==> src/rtl/pwd_candidate_gen_if.sv <==
// Byte-stream link from the candidate generator to the md4 core.
// Carries the byte handshake and the per-candidate length and index sidebands.
interface pwd_candidate_gen_if;
   logic [7:0]  byte_out;
   logic        byte_valid;
   logic        byte_last;
   logic        byte_ready;
   logic [7:0]  cand_len;
   logic [31:0] cand_count;

   modport master (
      output byte_out,
      output byte_valid,
      output byte_last,
      output cand_len,
      output cand_count,
      input  byte_ready
   );

   modport slave (
      input  byte_out,
      input  byte_valid,
      input  byte_last,
      input  cand_len,
      input  cand_count,
      output byte_ready
   );
endinterface

==> src/rtl/pwd_candidate_gen.sv <==
// Brute-force password candidate generator: odometer enumeration over
// [CHAR_FIRST..CHAR_LAST], lengths init_len..MAX_LEN, streamed one byte per handshake.
module pwd_candidate_gen #(
   parameter int         MAX_LEN    = 8,
   parameter logic [7:0] CHAR_FIRST = 8'h61,
   parameter logic [7:0] CHAR_LAST  = 8'h7a
) (
   input  logic                       clk,
   input  logic                       reset,
   input  logic                       start,
   input  logic                       stop,
   input  logic [7:0]                 init_len,
   pwd_candidate_gen_if.master        bus,
   output logic                       busy,
   output logic                       exhausted
);
   localparam logic [1:0] S_IDLE    = 2'd0;
   localparam logic [1:0] S_STREAM  = 2'd1;
   localparam logic [1:0] S_ADVANCE = 2'd2;
   localparam logic [1:0] S_DONE    = 2'd3;
   localparam logic [7:0] MAX_LEN_B = 8'(MAX_LEN);

   logic [1:0]         state_q, state_d;
   logic [7:0]         len_q, len_d;
   logic [7:0]         idx_q, idx_d;
   logic [31:0]        count_q, count_d;
   logic               exhausted_q, exhausted_d;
   logic [7:0]         char_q [MAX_LEN];
   logic [7:0]         char_d [MAX_LEN];
   logic [7:0]         adv_char [MAX_LEN];
   logic [MAX_LEN-1:0] pos_active;
   logic [MAX_LEN-1:0] pos_at_last;
   logic               carry_out;
   logic [7:0]         clamp_len;
   logic [7:0]         cur_byte;
   logic               streaming;
   logic               at_last_byte;
   logic               handshake;

   // Per-position flags: only positions below len take part in the odometer.
   generate
      for (genvar gi = 0; gi < MAX_LEN; gi++) begin : g_pos
         assign pos_active[gi]  = (8'(gi) < len_q);
         assign pos_at_last[gi] = (char_q[gi] == CHAR_LAST);
      end
   endgenerate

   always_comb begin
      logic carry;
      carry = 1'b1;
      for (int i = MAX_LEN - 1; i >= 0; i--) begin
         adv_char[i] = char_q[i];
         if (pos_active[i] && carry) begin
            if (pos_at_last[i]) begin
               adv_char[i] = CHAR_FIRST;
            end else begin
               adv_char[i] = char_q[i] + 8'd1;
               carry       = 1'b0;
            end
         end
      end
      carry_out = carry;
   end

   always_comb begin
      cur_byte = 8'd0;
      for (int i = 0; i < MAX_LEN; i++) begin
         if (idx_q == 8'(i)) begin
            cur_byte = char_q[i];
         end
      end
   end

   always_comb begin
      if (init_len == 8'd0) begin
         clamp_len = 8'd1;
      end else if (init_len > MAX_LEN_B) begin
         clamp_len = MAX_LEN_B;
      end else begin
         clamp_len = init_len;
      end
   end

   assign streaming    = (state_q == S_STREAM);
   assign at_last_byte = (idx_q == len_q - 8'd1);
   assign handshake    = streaming && bus.byte_ready;

   always_comb begin
      state_d     = state_q;
      len_d       = len_q;
      idx_d       = idx_q;
      count_d     = count_q;
      exhausted_d = exhausted_q;
      for (int i = 0; i < MAX_LEN; i++) begin
         char_d[i] = char_q[i];
      end

      case (state_q)
         S_IDLE, S_DONE: begin
            // stop outranks start; from DONE it drops to IDLE keeping exhausted
            if (stop) begin
               state_d = S_IDLE;
            end else if (start) begin
               len_d       = clamp_len;
               idx_d       = 8'd0;
               count_d     = 32'd0;
               exhausted_d = 1'b0;
               state_d     = S_STREAM;
               for (int i = 0; i < MAX_LEN; i++) begin
                  char_d[i] = CHAR_FIRST;
               end
            end
         end
         S_STREAM: begin
            if (stop) begin
               state_d = S_IDLE;
            end else if (handshake) begin
               if (at_last_byte) begin
                  idx_d   = 8'd0;
                  state_d = S_ADVANCE;
               end else begin
                  idx_d = idx_q + 8'd1;
               end
            end
         end
         S_ADVANCE: begin
            if (stop) begin
               state_d = S_IDLE;
            end else if (carry_out && (len_q == MAX_LEN_B)) begin
               exhausted_d = 1'b1;
               state_d     = S_DONE;
            end else begin
               count_d = count_q + 32'd1;
               state_d = S_STREAM;
               if (carry_out) begin
                  len_d = len_q + 8'd1;
               end
               for (int i = 0; i < MAX_LEN; i++) begin
                  char_d[i] = carry_out ? CHAR_FIRST : adv_char[i];
               end
            end
         end
         default: state_d = S_IDLE;
      endcase
   end

   always_ff @(posedge clk or negedge reset) begin
      if (!reset) begin
         state_q     <= S_IDLE;
         len_q       <= 8'd0;
         idx_q       <= 8'd0;
         count_q     <= 32'd0;
         exhausted_q <= 1'b0;
         for (int i = 0; i < MAX_LEN; i++) begin
            char_q[i] <= CHAR_FIRST;
         end
      end else begin
         state_q     <= state_d;
         len_q       <= len_d;
         idx_q       <= idx_d;
         count_q     <= count_d;
         exhausted_q <= exhausted_d;
         for (int i = 0; i < MAX_LEN; i++) begin
            char_q[i] <= char_d[i];
         end
      end
   end

   assign bus.byte_valid = streaming;
   assign bus.byte_out   = streaming ? cur_byte : 8'd0;
   assign bus.byte_last  = streaming && at_last_byte;
   assign bus.cand_len   = len_q;
   assign bus.cand_count = count_q;
   assign busy           = (state_q == S_STREAM) || (state_q == S_ADVANCE);
   assign exhausted      = exhausted_q;
endmodule

==> src/flat_wrapper.sv <==
// flat-port wrapper written by rule: the top's interface ports become plain ports
module pwd_candidate_gen_flat 
#(
   parameter int         MAX_LEN    = 8,
   parameter logic [7:0] CHAR_FIRST = 8'h61,
   parameter logic [7:0] CHAR_LAST  = 8'h7a
)
  (clk, reset, start, stop, init_len, busy, exhausted, bus_byte_out, bus_byte_valid, bus_byte_last, bus_cand_len, bus_cand_count, bus_byte_ready);
  pwd_candidate_gen_if bus_i ();
  input  logic clk;
  input  logic reset;
  input  logic start;
  input  logic stop;
  input  logic [7:0] init_len;
  output logic busy;
  output logic exhausted;
  output wire logic [$bits(bus_i.byte_out)-1:0] bus_byte_out;
  output wire logic [$bits(bus_i.byte_valid)-1:0] bus_byte_valid;
  output wire logic [$bits(bus_i.byte_last)-1:0] bus_byte_last;
  output wire logic [$bits(bus_i.cand_len)-1:0] bus_cand_len;
  output wire logic [$bits(bus_i.cand_count)-1:0] bus_cand_count;
  input wire logic [$bits(bus_i.byte_ready)-1:0] bus_byte_ready;
  assign bus_byte_out = bus_i.byte_out;
  assign bus_byte_valid = bus_i.byte_valid;
  assign bus_byte_last = bus_i.byte_last;
  assign bus_cand_len = bus_i.cand_len;
  assign bus_cand_count = bus_i.cand_count;
  assign bus_i.byte_ready = bus_byte_ready;
  pwd_candidate_gen #(.MAX_LEN(MAX_LEN), .CHAR_FIRST(CHAR_FIRST), .CHAR_LAST(CHAR_LAST)) u_core (.clk(clk), .reset(reset), .start(start), .stop(stop), .init_len(init_len), .bus(bus_i), .busy(busy), .exhausted(exhausted));
endmodule
==> config.mk <==
export PLATFORM = ihp-sg13g2
export DESIGN_NAME = pwd_candidate_gen_flat
export DESIGN_NICKNAME = d
export VERILOG_FILES = /design/src/rtl/pwd_candidate_gen_if.sv /design/src/rtl/pwd_candidate_gen.sv /design/src/flat_wrapper.sv
export SDC_FILE = /design/constraint.sdc
export NUM_CORES = 1
export LEC_CHECK = 0
export ABC_AREA = 0
export BUFFER_PORTS_ARGS = -buffer_cell sg13g2_buf_2
export CAP_MARGIN = 5
export CORE_ASPECT_RATIO = 1.4
export CORE_MARGIN = 20
export CORE_UTILIZATION = 31
export CTS_CLUSTER_SIZE = 7
export DETAILED_ROUTE_END_ITERATION = 8
export GPL_ROUTABILITY_DRIVEN = 0
export GPL_TIMING_DRIVEN = 0
export HOLD_SLACK_MARGIN = 0.08
export PLACE_DENSITY = 0.57
export SLEW_MARGIN = 10
export SYNTH_ARGS = -nofsm -noshare
export SYNTH_HDL_FRONTEND = slang
export SYNTH_SLANG_ARGS = --single-unit
==> constraint.sdc <==
create_clock -name clk -period 2 [get_ports clk]
set_clock_uncertainty 0.2 [all_clocks]
set_input_delay 0.2 -clock clk [delete_from_list [all_inputs] [get_ports clk]]
set_output_delay 0.2 -clock clk [all_outputs]
set_load 0.02 [all_outputs]
### Yosys cells after proc, flatten, opt, wreduce, memory -nomap -nowiden

Cells that the tools add are included.
W data, S select, Z words.

* register bits after elaboration: 115
* input bits: 13
* output and inout port bits: 52
* logic and storage cells: 189

* add/sub/neg operators: 12
* order comparisons: 9
* eq/ne operators: 39
* multiplexer cells: 86
* reductions and logical operators: 30

Operators with widths (number)
* $mux W8: 45
* $mux W64: 4
* $mux W32: 4
* $pmux W64 S2: 1
* $add A8 B1 Y8 const B: 10
* $eq A8 B7 Y1 const B: 8
* $pmux W32 S2: 1
* $reduce_and A6 Y1: 9
* $add A32 B1 Y32 const B: 1
* $eq A8 B3 Y1 const B: 4
* $lt A3 B8 Y1 const A: 4
* $pmux W8 S2: 2
* $ne A3 B1 Y1 const B: 8
* $mux W1: 20
* $eq A8 B2 Y1 const B: 2
* $logic_not A8 Y1: 2
* $lt A1 B8 Y1 const A: 2
* $lt A2 B8 Y1 const A: 2
* $reduce_and A5 Y1: 3
* $mux W2: 7
* $ne A2 B2 Y1 const B: 6
* $logic_and A1 B1 Y1: 10
* $ne A3 B3 Y1 const B: 3
* $eq A8 B1 Y1 const B: 1
* other kinds (14): 17

### Longest topological paths before layout

Gate-level depths: netlist of the first run.

* depth after elaboration: 21
* depth in mapped cells: 14
* mapped depth without buffers: 8

### Worst setup path after synthesis of the first run

No wires, ideal clock.

* kind: flip-flop to flip-flop
* from: register u_core.len_q[5], in the netlist u_core.bus.cand_len[5]
* to: register u_core.char_q[10] (netlist bit)
* library setup time: 128 ps
* arrival: 1771 ps
* data required time: 1672 ps
* path slack: -98 ps
* stages on the path, launching flop included: 15
* path buffers: 6
* clock period less this slack: 2098 ps
* path through: dfrbpq_1 buf_8 or4_1 buf_4 nor2_2 buf_8 a21oi_2 or4_1 buf_2 a221oi_1 nand2b_2 buf_8 buf_16 o21ai_1 o21ai_1

* longest elaborated chain between the ends: 20
* elaborated cells between the ends (all ways): 39
* classes of those cells: order compare: 8; eq/ne: 3; mux: 19; reduce/logical: 9

Ends and longest elaborated chain
* start, declared: line pwd_candidate_gen.sv:24 `logic [7:0] len_q, len_d;`
* start signal, assigned: line pwd_candidate_gen.sv:159 `len_q <= len_d;`
* $lt A3 B8 Y1: line pwd_candidate_gen.sv:43 `assign pos_active[gi] = (8'(gi) < len_q);`
* $mux W1: line pwd_candidate_gen.sv:53 `if (pos_active[i] && carry) begin`
* $mux W1 / $logic_and A1 B1 Y1 (equally long branches): line pwd_candidate_gen.sv:54, pwd_candidate_gen.sv:53
* $mux W1: line pwd_candidate_gen.sv:53
* $mux W1 / $logic_and A1 B1 Y1 (equally long branches): line pwd_candidate_gen.sv:54, pwd_candidate_gen.sv:53
* $mux W1: line pwd_candidate_gen.sv:53
* $mux W1 / $logic_and A1 B1 Y1 (equally long branches): line pwd_candidate_gen.sv:54, pwd_candidate_gen.sv:53
* $mux W1: line pwd_candidate_gen.sv:53
* (+4 left out)
* $mux W1 / $logic_and A1 B1 Y1 (equally long branches): line pwd_candidate_gen.sv:54, pwd_candidate_gen.sv:53
* $mux W1: line pwd_candidate_gen.sv:53
* $mux W1 / $logic_and A1 B1 Y1 (equally long branches): line pwd_candidate_gen.sv:54, pwd_candidate_gen.sv:53
* $mux W1: line pwd_candidate_gen.sv:53
* $mux W8: line pwd_candidate_gen.sv:139 `char_d[i] = carry_out ? CHAR_FIRST : adv_char[i];`
* $mux W64: line pwd_candidate_gen.sv:129 `end else if (carry_out && (len_q == MAX_LEN_B)) begin`
* $mux W64: line pwd_candidate_gen.sv:127 `if (stop) begin`
* $pmux W64 S2: line pwd_candidate_gen.sv:98 `case (state_q)`
* end signal, assigned by index: line pwd_candidate_gen.sv:164 `char_q[i] <= char_d[i];`
* end, declared: line pwd_candidate_gen.sv:28 `logic [7:0] char_q [MAX_LEN];`

Several ways; a longest one is shown, not always the timed one. The select of a mux whose other input is x is not followed.
A chain may end at the register's enable or synchronous reset.

### Worst setup path after layout of the first run

* from: register u_core.char_q[47] (netlist bit)
* to: register u_core.char_q[14] (netlist bit)

* longest elaborated chain between the ends: 11
* elaborated cells between the ends (all ways): 17
* classes of those cells: eq/ne: 3; mux: 10; reduce/logical: 4

Ends and longest elaborated chain
* $eq A8 B7 Y1 *: line pwd_candidate_gen.sv:44 `assign pos_at_last[gi] = (char_q[gi] == CHAR_LAST);`
* $mux W1 *: line pwd_candidate_gen.sv:54 `if (pos_at_last[i]) begin`
* $mux W1 *: line pwd_candidate_gen.sv:53
* $mux W1 / $logic_and A1 B1 Y1 (equally long branches): line pwd_candidate_gen.sv:54, pwd_candidate_gen.sv:53
* $mux W1 *: line pwd_candidate_gen.sv:53
* $mux W1 / $logic_and A1 B1 Y1 (equally long branches): line pwd_candidate_gen.sv:54, pwd_candidate_gen.sv:53
* $mux W1 *: line pwd_candidate_gen.sv:53
* $mux W8: line pwd_candidate_gen.sv:139
* $mux W64: line pwd_candidate_gen.sv:129
* $mux W64: line pwd_candidate_gen.sv:127
* $pmux W64 S2: line pwd_candidate_gen.sv:98

Every way passes the cells marked *; elsewhere a longest branch is shown, timed or not. The select of a mux whose other input is x is not followed.

==> flow_metrics.py, run 1 <==
metrics = {
    "placement": {
        "placed_cell_area_um2": 15500,
        "port_buffers": 63,
        "place_ws_ns": -1.27,
        "dp_hpwl_um": 32000,
        "dp_cells": 1122,
    },
    "timing": {
        "setup_ws_ns": -0.233,
        "rsz0062_at_grt": "true",
        "fin_crit_ns": 2.23,
        "fmax_mhz": 448,
        "hold_violations": 0,
        "drv_slew": 0,
        "setup_viol": 111,
        "worstMarginPinSlew_ns": 0.401,
        "drv_fanout": 1,
        "min_period_over_period_pct": 112,
        "timing.slew.headroom_pct": 84.0,
    },
    "worst_setup_path": {
        "cp.required_ns": 2.06,
        "cp_data_arrival_time_ns": 2.29,
        "worst_path_max_delay_cell": "or4_2",
        "crit_path_max_incr_delay_ns": 0.28,
        "path_cells": "nand3b_1 -> or4_2 -> buf_8 -> or4_1 -> buf_2 -> a221oi_1 -> buf_2 -> buf_8 -> nor2_2 -> buf_8 -> buf_16 -> a21o_1 -> a21o_1",
        "start_kind": "flop",
        "cp_max_fo": 8,
        "crit_top_cell": "buf_8",
        "critPathKind": "flop to flop",
        "critPathCaptureType": "flop",
    },
    "finish": {
        "layoutNonFillerInstCount": 1321,
        "fillCellCount": 2746,
        "most-common-layout-cells": "buf_1, o21ai_1, buf_2",
        "stdcell_area_um2": 20300,
        "final_layout_size_suffix_gt1_share_pct": 30.6,
        "areaGrowthSynthToFinish_pct": 40.4,
        "antenna_cells": 0,
        "fin_nets": 1322,
        "final_common_cell": "buf_1",
    },
    "route": {
        "first_pass_iters": 5,
        "wl_metal2_um": 22100,
        "wl_metal4_um": 5480,
        "wirelength_um": 44600,
        "wl_metal3_um": 16800,
        "vias": 9122,
        "drc_errors": 0,
        "drtIter0Drc": 725,
        "post_drt_wl_per_cell_um": 33.8,
        "drt-vias-per-instance": 6.91,
        "ant_nets": 0,
    },
    "grt": {
        "grt.overflow.total": 0,
        "antenna_found_initial": 0,
        "grtUsageTotal_pct": 8.78,
        "grt_pass1_vias": 8444,
        "grt_max_degree": 17,
        "grt_pass1_wl_um": 64700,
    },
    "status": {
        "violations": "fanout limit, setup timing",
        "status": "finished, violations left",
    },
    "synth": {
        "ys_types": 37,
        "ys_top_cells_by_area": "dfrbpq_1, o21ai_1, nor2_1",
        "syn_inst": 1002,
        "synth_area_per_cell_um2": 14.4,
        "syn-num-nets": 1015,
        "synth-seq-area-share_pct": 39.0,
        "synth_warnings": 1,
        "netlist_area_um2": 14400,
        "synthDominantCellAreaShare_pct": 39.0,
        "ys_seq_elements": 115,
        "netlist.top_cell.by_area": "dfrbpq_1",
        "synth_ff_type": "dfrbpq_1",
    },
    "floorplanning": {
        "coreArea_um2": 45400,
        "taps": 0,
        "rows": 66,
        "chipWidth_um": 222,
        "io-pin-count": 65,
        "fp.dieH_um": 295,
        "start_util_pct": 31.8,
        "dieArea_um2": 65700,
    },
    "pwr": {
        "powerDensity_nw_per_um2": 347,
        "power_mw": 7.03,
        "vdd_drop_max_mv": 5.92,
        "p_leak_nw": 1730,
    },
    "cts": {
        "clock_latency_ns": 0.38,
        "cts_tree": "done",
        "clock_path_buffers": 3,
        "clk_pin_slew_ns": 0.02,
        "numClockSinks": 115,
        "cts_buffers": 49,
        "cts_max_level": 5,
        "root_buffer": "buf_8",
    },
    "worst_hold_path": {
        "hold_path.class": "flop to flop",
    },
    "job": {
        "drv_cap": 0,
    },
}
[final cells by class]
cell class                 instances  area, um^2  area share (%)
clock buffer                      50        1510            7.46
timing repair buffer             279        3710            18.3
inverter                          57         314            1.55
buffer                            60         931            4.59
sequential                       115        5680            28.0
clock inverter                    13        70.8           0.349
multi-input combinational        747        8060            39.8
[worst max-delay path, delay by kind of cell, from the launching register on]
kind | cells | cell delay (ns)
AND/OR/NAND/NOR | 4 | 0.71
buffers and inverters | 6 | 0.65
AO/OA/AOI/OAI | 3 | 0.36
flip-flops | 1 | 0.19
[where the power goes]
| part | internal [mW] | switching [mW] | total, mW |
|---|---|---|---|
| Sequential | 3.14 | 0.0184 | 3.15 |
| Clock | 2.39 | 1.00 | 3.40 |
| Combinational | 0.239 | 0.244 | 0.483 |
| Total | 5.77 | 1.26 | 7.03 |
[stage by stage]
step	hold WS (ns)	utilization, %	TNS [ns]
2_1_floorplan	0.0778	-	-1.25
3_3_place_gp	0.0953	33.3	-58.65
3_5_place_dp	0.103	34.2	-87.36
4_1_cts	0.0977	43.0	-17.81
5_1_grt	0.125	44.7	-24.22
6_report	0.109	44.7	-14.33
[sequential cells by signal (all words and copies together) (netlist names)]
name,flops
u_core.exhausted,1
u_core.bus.cand_len,8
u_core.bus.cand_count,32
u_core.state_q,2
u_core.idx_q,8
u_core.char_q,64
[cells by family after synthesis]
group,synth area share [%]
xor gates and xnor gates,2.71
DFF,39.0
muxes,2.01
buffers and inverters,8.72
AOI/OAI and AO/OA,19.0
and+or+nand+nor,28.5
[timing repair]
action | in CTS | in global routing
resized for setup | 219 | 90
pin swaps | 79 | 61
hold endpoints to repair | 12 | 0
endpoints found under the setup margin | 124 | 122
hold buffers | 10 | 0
setup buffers | 105 | 51
[synthesized netlist by cell type, types with 7 or more instances]
library cell,number
dfrbpq_1,115
o21ai_1,110
nor2_1,86
nand2_1,72
a21oi_1,58
inv_1,57
a21o_1,40
buf_1,40
nor3_1,37
a22oi_1,36
and2_1,34
nand3_1,33
nand4_1,31
nand2b_1,30
xnor2_1,23
buf_2,21
nor4_1,21
a221oi_1,20
mux2_1,16
nor2b_1,16
or2_1,15
buf_8,13
or4_1,12
or3_1,9
buf_4,8
nand3b_1,8
nor4_2,8
and4_1,7
[per-layer routing]
layer	part of all wire, %	vias up	track usage, %
Metal5	0.41	-	0
Metal2	50	4218	23.3
Metal3	38	618	12.1
Metal1	-	4267	-
Metal4	12	19	0.846
[worst paths after layout]
kind / depth (start not counted) / end / startpoint / slack (ns)
setup / recovery: 13 / u_core.char_q[14]$_DFFE_PN1P_ / u_core.char_q[47]$_DFFE_PN0P_ / -0.23
hold / removal: 2 / u_core.exhausted$_DFFE_PN0P_ / u_core.exhausted$_DFFE_PN0P_ / 0.11
setup reg to reg: 13 / u_core.char_q[14]$_DFFE_PN1P_ / u_core.char_q[47]$_DFFE_PN0P_ / -0.23
hold reg to reg: 2 / u_core.exhausted$_DFFE_PN0P_ / u_core.exhausted$_DFFE_PN0P_ / 0.11
max in group asynchronous: 5 / u_core.bus.cand_len[1]$_DFFE_PN0P_ / reset / 0.53
min in group asynchronous: 3 / u_core.char_q[6]$_DFFE_PN1P_ / reset / 0.39
Power figures use the tool's default switching activity.
==> run 2, diff against run 1 <==
--- a/config.mk
+++ b/config.mk
@@ -5,18 +5,19 @@
 export SDC_FILE = /design/constraint.sdc
 export NUM_CORES = 1
 export LEC_CHECK = 0
-export ABC_AREA = 0
+export ABC_AREA = 1
 export BUFFER_PORTS_ARGS = -buffer_cell sg13g2_buf_2
 export CAP_MARGIN = 5
 export CORE_ASPECT_RATIO = 1.4
 export CORE_MARGIN = 20
 export CORE_UTILIZATION = 31
+export CTS_BUF_LIST = sg13g2_buf_4
 export CTS_CLUSTER_SIZE = 7
 export DETAILED_ROUTE_END_ITERATION = 8
 export GPL_ROUTABILITY_DRIVEN = 0
 export GPL_TIMING_DRIVEN = 0
 export HOLD_SLACK_MARGIN = 0.08
-export PLACE_DENSITY = 0.57
+export PLACE_DENSITY = 0.58
 export SLEW_MARGIN = 10
 export SYNTH_ARGS = -nofsm -noshare
 export SYNTH_HDL_FRONTEND = slang
==> run 2 against run 1 <==
Net effect:
- area after synthesis down 12%
- register-to-register slack lost 0.28 ns
- cell area shrank 8.4%
- the run still ends with fanout limit, setup timing unresolved
- highest routed layer unchanged
- count of clock-buffer cells in the layout decreased by 1
- global-route usage is 0.50 points lower
- total power up 26%
- synthesized cell count fell by 5.5%
==> flow_metrics.py, run 2 <==
metrics = {
    "cts": {
        "numClockSinks": 115,
        "cts_tree": "done",
        "cts_buffers": 49,
        "cts_max_level": 5,
        "clock_latency_ns": 0.40,
        "root_buffer": "buf_4",
        "clk_pin_slew_ns": 0.03,
        "clock_path_buffers": 3,
    },
    "worst_setup_path": {
        "cp.required_ns": 2.04,
        "critPathCaptureType": "flop",
        "crit_path_max_incr_delay_ns": 0.20,
        "cp_max_fo": 8,
        "start_kind": "flop",
        "path_cells": "nand2_2 -> inv_2 -> nand3_1 -> nor2_2 -> buf_2 -> nand3_1 -> nand2_2 -> nand2_2 -> nand2_2 -> nand3_1 -> nand2_2 -> nand2_2 -> nand2_2 -> nand2_2 -> nand2_2 -> nand3_1 -> nand2_2 -> buf_8 -> buf_16 -> inv_16 -> buf_16 -> buf_16 -> buf_2 -> a221oi_1",
        "crit_top_cell": "nand2_2",
        "worst_path_max_delay_cell": "dfrbpq_2",
        "critPathKind": "flop to flop",
        "cp_data_arrival_time_ns": 2.55,
    },
    "timing": {
        "setup_viol": 115,
        "setup_ws_ns": -0.512,
        "fin_crit_ns": 2.51,
        "fmax_mhz": 398,
        "min_period_over_period_pct": 126,
        "setup-tns-final_ns": -45.72,
        "drv_slew": 0,
        "hold_violations": 0,
        "rsz0062_at_grt": "true",
        "worstMarginPinSlew_ns": 0.387,
        "timing.slew.headroom_pct": 84.6,
        "holdWs_ns": 0.0962,
        "drv_fanout": 1,
    },
    "route": {
        "wirelength_um": 36200,
        "post_drt_wl_per_cell_um": 26.3,
        "ant_nets": 0,
        "first_pass_iters": 5,
        "drtIter0Drc": 634,
        "drt-vias-per-instance": 5.98,
        "drc_errors": 0,
        "vias": 8217,
    },
    "job": {
        "drv_cap": 0,
    },
    "synth": {
        "syn_inst": 947,
        "synthDominantCellAreaShare_pct": 44.5,
        "ys_top_cells_by_area": "dfrbpq_1, nor2_1, nand2_1",
        "netlist.top_cell.by_area": "dfrbpq_1",
        "netlist_area_um2": 12700,
        "ys_types": 32,
        "ys_seq_elements": 115,
        "synth_warnings": 1,
        "synth_area_per_cell_um2": 13.4,
        "syn-num-nets": 960,
        "yosysMostFrequentCell": "inv_1",
        "synth_commonest_cells": "inv_1, nor2_1, nand2_1",
        "synth_ff_type": "dfrbpq_1",
        "synth-seq-area-share_pct": 44.5,
    },
    "finish": {
        "largest_reg_flops": 64,
        "antenna_cells": 0,
        "top_register": "u_core.char_q",
        "final_layout_size_suffix_gt1_share_pct": 33.0,
        "areaGrowthSynthToFinish_pct": 46.5,
        "stdcell_area_um2": 18600,
        "final_common_cell": "buf_1",
        "most-common-layout-cells": "buf_1, inv_1, dfrbpq_1",
        "fin_nets": 1376,
    },
    "floorplanning": {
        "io-pin-count": 65,
        "taps": 0,
        "dieArea_um2": 58900,
        "chipWidth_um": 211,
        "fp.dieH_um": 279,
        "rows": 62,
        "coreArea_um2": 39900,
        "start_util_pct": 31.7,
    },
    "worst_hold_path": {
        "hold_path.class": "flop to flop",
    },
    "grt": {
        "grt_pass1_wl_um": 55300,
        "grtUsageTotal_pct": 8.29,
        "grt_pass1_vias": 8031,
        "grt_max_degree": 17,
        "antenna_found_initial": 0,
        "grt.overflow.total": 0,
    },
    "status": {
        "violations": "fanout limit, setup timing",
        "status": "finished, violations left",
    },
    "placement": {
        "port_buffers": 64,
        "dp_hpwl_um": 23800,
        "placed_cell_area_um2": 13600,
    },
    "pwr": {
        "powerDensity_nw_per_um2": 477,
        "vdd_drop_max_mv": 11.9,
        "p_leak_nw": 1470,
    },
}
run 2: cell types whose count changed after synthesis, sizes merged, moves of 17 or more:
| cell | before | now |
|---|---|---|
| inv | 57 | 160 |
| nand2 | 73 | 136 |
| buf | 83 | 22 |
| nor2 | 91 | 141 |
| a21o | 40 | 2 |
| o21ai | 110 | 82 |
| nand2b | 32 | 7 |
| and2 | 34 | 16 |
| nand3 | 33 | 50 |
run 2: final timing paths:
path                                                    start                               endpoint  slack (ns)  cells past startpoint
worst min-delay path            u_core.char_q[18]$_DFFE_PN0P_          u_core.char_q[18]$_DFFE_PN0P_         0.1                      2
worst max-delay path            u_core.char_q[16]$_DFFE_PN1P_          u_core.char_q[18]$_DFFE_PN0P_       -0.51                     24
worst max register to register  u_core.char_q[16]$_DFFE_PN1P_          u_core.char_q[18]$_DFFE_PN0P_       -0.51                     24
min in group asynchronous                               reset            u_core.idx_q[7]$_DFFE_PN0P_        0.18                      3
worst min register to register  u_core.char_q[18]$_DFFE_PN0P_          u_core.char_q[18]$_DFFE_PN0P_         0.1                      2
max in group asynchronous                               reset  u_core.bus.cand_count[14]$_DFFE_PN0P_        0.81                      5
run 2: power by group:
| group | total, mW | switching (mW) | internal, mW |
|---|---|---|---|
| registers | 3.66 | 0.163 | 3.49 |
| clock network | 1.63 | 0.711 | 0.913 |
| logic | 3.56 | 1.85 | 1.71 |
run 2: cell families (layout without fill, tap and decap cells):
kind of cell,count (synthesis),count (layout),share of synthesized area (%)
flip-flops,115,115,44.5
AND/OR/NAND/NOR,459,459,31.2
buffers and inverters,182,610,9.13
AO/OA/AOI/OAI,172,172,13.0
XOR/XNOR,19,19,2.18
run 2: per-layer routing:
layer	track usage, %	up-vias	wire length, um
Metal5	0	-	2
Metal4	1.30	2	3010
Metal3	11.8	384	14500
Metal2	21.3	3777	18600
Metal1	-	4054	-
run 2: area by class of cell:
| cell class | instances | area [um^2] |
|---|---|---|
| fill | 2353 | 21400 |
| multi-input combinational | 650 | 6560 |
| sequential | 115 | 5690 |
| timing repair buffer | 373 | 4180 |
| inverter | 160 | 1090 |
| clock buffer | 49 | 711 |
| buffer | 14 | 259 |
| clock inverter | 14 | 76.2 |
run 2: worst max-delay path: cells and delay by family (launching register included):
kind	cells	cell delay, ns
AND/OR/NAND/NOR	15	1.22
buffers and inverters	8	0.57
AO/OA/AOI/OAI	1	0.13
flip-flops	1	0.20
run 2: per-stage QoR:
stage	power, mW	std cells	setup slack [ns]	utilization (%)
floorplan	4.95	947	-0.0575	-
global placement	5.59	1011	-0.651	33.4
detailed placement	5.68	1045	-1.05	34.0
CTS	8.44	1360	-0.387	44.8
global route	9.26	1375	-0.724	46.5
finish	8.85	1375	-0.512	46.5
run 2: timing repair:
action	CTS	global route
hold endpoints to repair	15	1
hold buffers	11	1
pin swaps	65	70
setup endpoints to repair	124	123
resized for setup	251	110
setup buffers	253	55
==> run 3, diff against run 2 <==
--- a/config.mk
+++ b/config.mk
@@ -10,14 +10,15 @@
 export CAP_MARGIN = 5
 export CORE_ASPECT_RATIO = 1.4
 export CORE_MARGIN = 20
-export CORE_UTILIZATION = 31
+export CORE_UTILIZATION = 55
 export CTS_BUF_LIST = sg13g2_buf_4
 export CTS_CLUSTER_SIZE = 7
 export DETAILED_ROUTE_END_ITERATION = 8
 export GPL_ROUTABILITY_DRIVEN = 0
 export GPL_TIMING_DRIVEN = 0
 export HOLD_SLACK_MARGIN = 0.08
-export PLACE_DENSITY = 0.58
+export MAX_ROUTING_LAYER = Metal4
+export PLACE_DENSITY = 0.88
 export SLEW_MARGIN = 10
 export SYNTH_ARGS = -nofsm -noshare
 export SYNTH_HDL_FRONTEND = slang
==> run 3 against run 2 <==
Net effect:
- the flow still finishes with violations (fanout limit, setup timing)
- count of clock-buffer cells in the layout is the same
- non-clock buffer count grew 65
- sequential share of layout area shrank 0.78 points
- critical path depth shrank 5
- clock power grew 10%
- register-to-register slack lost 0.64 ns
- wire length grew 55%
- cell count grew 4.8%
- first-iteration DRC count grew 140%
- maximum frequency shrank 20%
- critical endpoint is now u_core.char_q[48]$_DFFE_PN1P_
- largest cell class unchanged
==> flow_metrics.py, run 3 (synthesis gave the netlist of run 2 again) <==
metrics = {
    "grt": {
        "grt_pass1_wl_um": 65800,
        "grtUsageTotal_pct": 22.2,
        "grt_pass1_vias": 9011,
        "antenna_found_initial": 0,
        "grt_max_degree": 17,
        "grt.overflow.total": 0,
    },
    "finish": {
        "top_register": "u_core.char_q",
        "final_layout_size_suffix_gt1_share_pct": 31.9,
        "largest_reg_flops": 64,
        "areaGrowthSynthToFinish_pct": 50.3,
        "fin_nets": 1441,
        "post-route-util_pct": 85.8,
        "fillCellCount": 572,
        "most-common-layout-cells": "buf_1, inv_1, buf_2",
        "antenna_cells": 0,
        "final_common_cell": "buf_1",
    },
    "pwr": {
        "powerDensity_nw_per_um2": 507,
        "vdd_drop_max_mv": 8.65,
        "p_leak_nw": 417,
    },
    "job": {
        "drv_cap": 0,
    },
    "worst_setup_path": {
        "crit_path_max_incr_delay_ns": 0.51,
        "rr_startpoint": "u_core.char_q[35]$_DFFE_PN0P_",
        "cp.required_ns": 2.03,
        "r2r_cells": 19,
        "critical_path.top_delay_family": "simple AND/OR/NAND/NOR gates",
        "worst_path_max_delay_cell": "nor4_1",
        "r2r_slack_ns": -1.16,
        "cp_max_fo": 7,
        "critPathKind": "flop to flop",
        "path_cells": "inv_1 -> nor4_1 -> nand4_1 -> inv_1 -> nand3_1 -> nand2_2 -> nand2_2 -> nand2_2 -> nand2_2 -> nand2_2 -> nand3_1 -> buf_2 -> nand2_2 -> nor2_2 -> buf_2 -> nor2_2 -> buf_2 -> inv_4 -> o21ai_1",
        "reg2reg_to": "u_core.char_q[48]$_DFFE_PN1P_",
        "cp_data_arrival_time_ns": 3.19,
        "start_kind": "flop",
        "cp_num_buf_inv": 6,
        "critPathCaptureType": "flop",
        "crit_top_cell": "nand2_2",
    },
    "timing": {
        "setup-tns-final_ns": -104.17,
        "drv_slew": 0,
        "fmax_mhz": 317,
        "rsz0062_at_grt": "true",
        "setup_ws_ns": -1.16,
        "drv_fanout": 1,
        "worstMarginPinSlew_ns": 0.593,
        "min_period_over_period_pct": 158,
        "fin_crit_ns": 3.16,
        "setup_viol": 117,
        "timing.slew.headroom_pct": 76.4,
        "hold_violations": 0,
    },
    "cts": {
        "cts_tree": "done",
        "cts_max_level": 5,
        "clk_pin_slew_ns": 0.05,
        "clock_path_buffers": 3,
        "numClockSinks": 115,
        "root_buffer": "buf_4",
        "clock_latency_ns": 0.41,
        "cts_buffers": 49,
    },
    "route": {
        "wl_metal2_um": 21100,
        "vias": 11000,
        "drtIter0Drc": 1551,
        "wl_metal3_um": 19600,
        "drc_errors": 0,
        "post_drt_wl_per_cell_um": 38.9,
        "wl_metal4_um": 15300,
        "first_pass_iters": 7,
        "wirelength_um": 56000,
        "ant_nets": 0,
        "drt-vias-per-instance": 7.63,
    },
    "floorplanning": {
        "chipWidth_um": 168,
        "coreArea_um2": 22200,
        "dieArea_um2": 36900,
        "rows": 46,
        "taps": 0,
        "fp.dieH_um": 220,
        "io-pin-count": 65,
        "start_util_pct": 57.0,
    },
    "status": {
        "status": "finished, violations left",
        "violations": "fanout limit, setup timing",
    },
    "worst_hold_path": {
        "holdPathStages": 2,
        "whs_endpoint": "u_core.char_q[13]$_DFFE_PN1P_",
        "hold_path.class": "flop to flop",
        "min_from": "u_core.char_q[13]$_DFFE_PN1P_",
    },
    "placement": {
        "dp_hpwl_um": 21600,
        "port_buffers": 64,
    },
}
run 3: cell count changes in the layout (fill, tap and decap cells not counted), sizes merged:
cell	delta
buf	+66
dlygate4sd2	-1
inv	+1
run 3: layout make-up:
type	instances	area [um^2]	area share (%)
plain buffers	14	270	1.42
clock buffers	49	711	3.74
clock inverters	15	81.6	0.429
inverters	160	1070	5.60
multi-input cells	650	6530	34.3
flip-flops and latches	115	5690	29.9
repair buffers	438	4690	24.6
run 3: worst min-delay path: stages (launching register included):
cell      delay, ns
dfrbpq_2       0.21
nand2_2        0.04
o21ai_1        0.04
run 3: worst max path at each step:
stage | start | endpoint | cells after the start
6_report | u_core.char_q[35]$_DFFE_PN0P_ | u_core.char_q[48]$_DFFE_PN1P_ | 19
5_1_grt | u_core.char_q[35]$_DFFE_PN0P_ | u_core.char_q[48]$_DFFE_PN1P_ | 19
4_1_cts | u_core.char_q[16]$_DFFE_PN1P_ | u_core.char_q[44]$_DFFE_PN0P_ | 23
3_5_place_dp | u_core.char_q[10]$_DFFE_PN0P_ | u_core.bus.cand_count[17]$_DFFE_PN0P_ | 24
3_3_place_gp | u_core.char_q[17]$_DFFE_PN0P_ | u_core.char_q[34]$_DFFE_PN0P_ | 21
2_1_floorplan | u_core.bus.cand_count[1]$_DFFE_PN0P_ | u_core.bus.cand_count[22]$_DFFE_PN0P_ | 24
run 3: what timing repair did:
item / in CTS / in global routing
endpoints found under the hold margin: 15 / 2
hold buffers: 11 / 1
setup endpoints to repair: 122 / 124
cloned: 0 / 0
pin swaps: 75 / 77
resized for setup: 236 / 123
setup buffers: 299 / 69
run 3: through the flow:
step,setup WS [ns],std cells,area (um^2),hold slack (ns),total power [mW]
after floorplan,-0.0575,947,12700,0.0558,4.95
after global placement,-0.551,1011,13300,0.0753,5.49
after detailed placement,-0.943,1045,13600,0.0780,5.61
after CTS,-0.260,1406,18000,0.102,8.26
after global routing,-1.17,1441,19000,0.108,9.80
final,-1.16,1441,19000,0.122,9.65
run 3: power by group:
group          switching, mW  internal (mW)
Sequential             0.234           3.49
Combinational           2.33           1.80
Clock                  0.877          0.918
Total                   3.44           6.21
run 3: metal layers:
metal / GRT usage, % / share of wire, % / up-vias
Metal5: - / 0 / -
Metal4: 8.02 / 27 / 0
Metal3: 18.6 / 35 / 1879
Metal2: 41.2 / 38 / 4960
Metal1: - / - / 4161
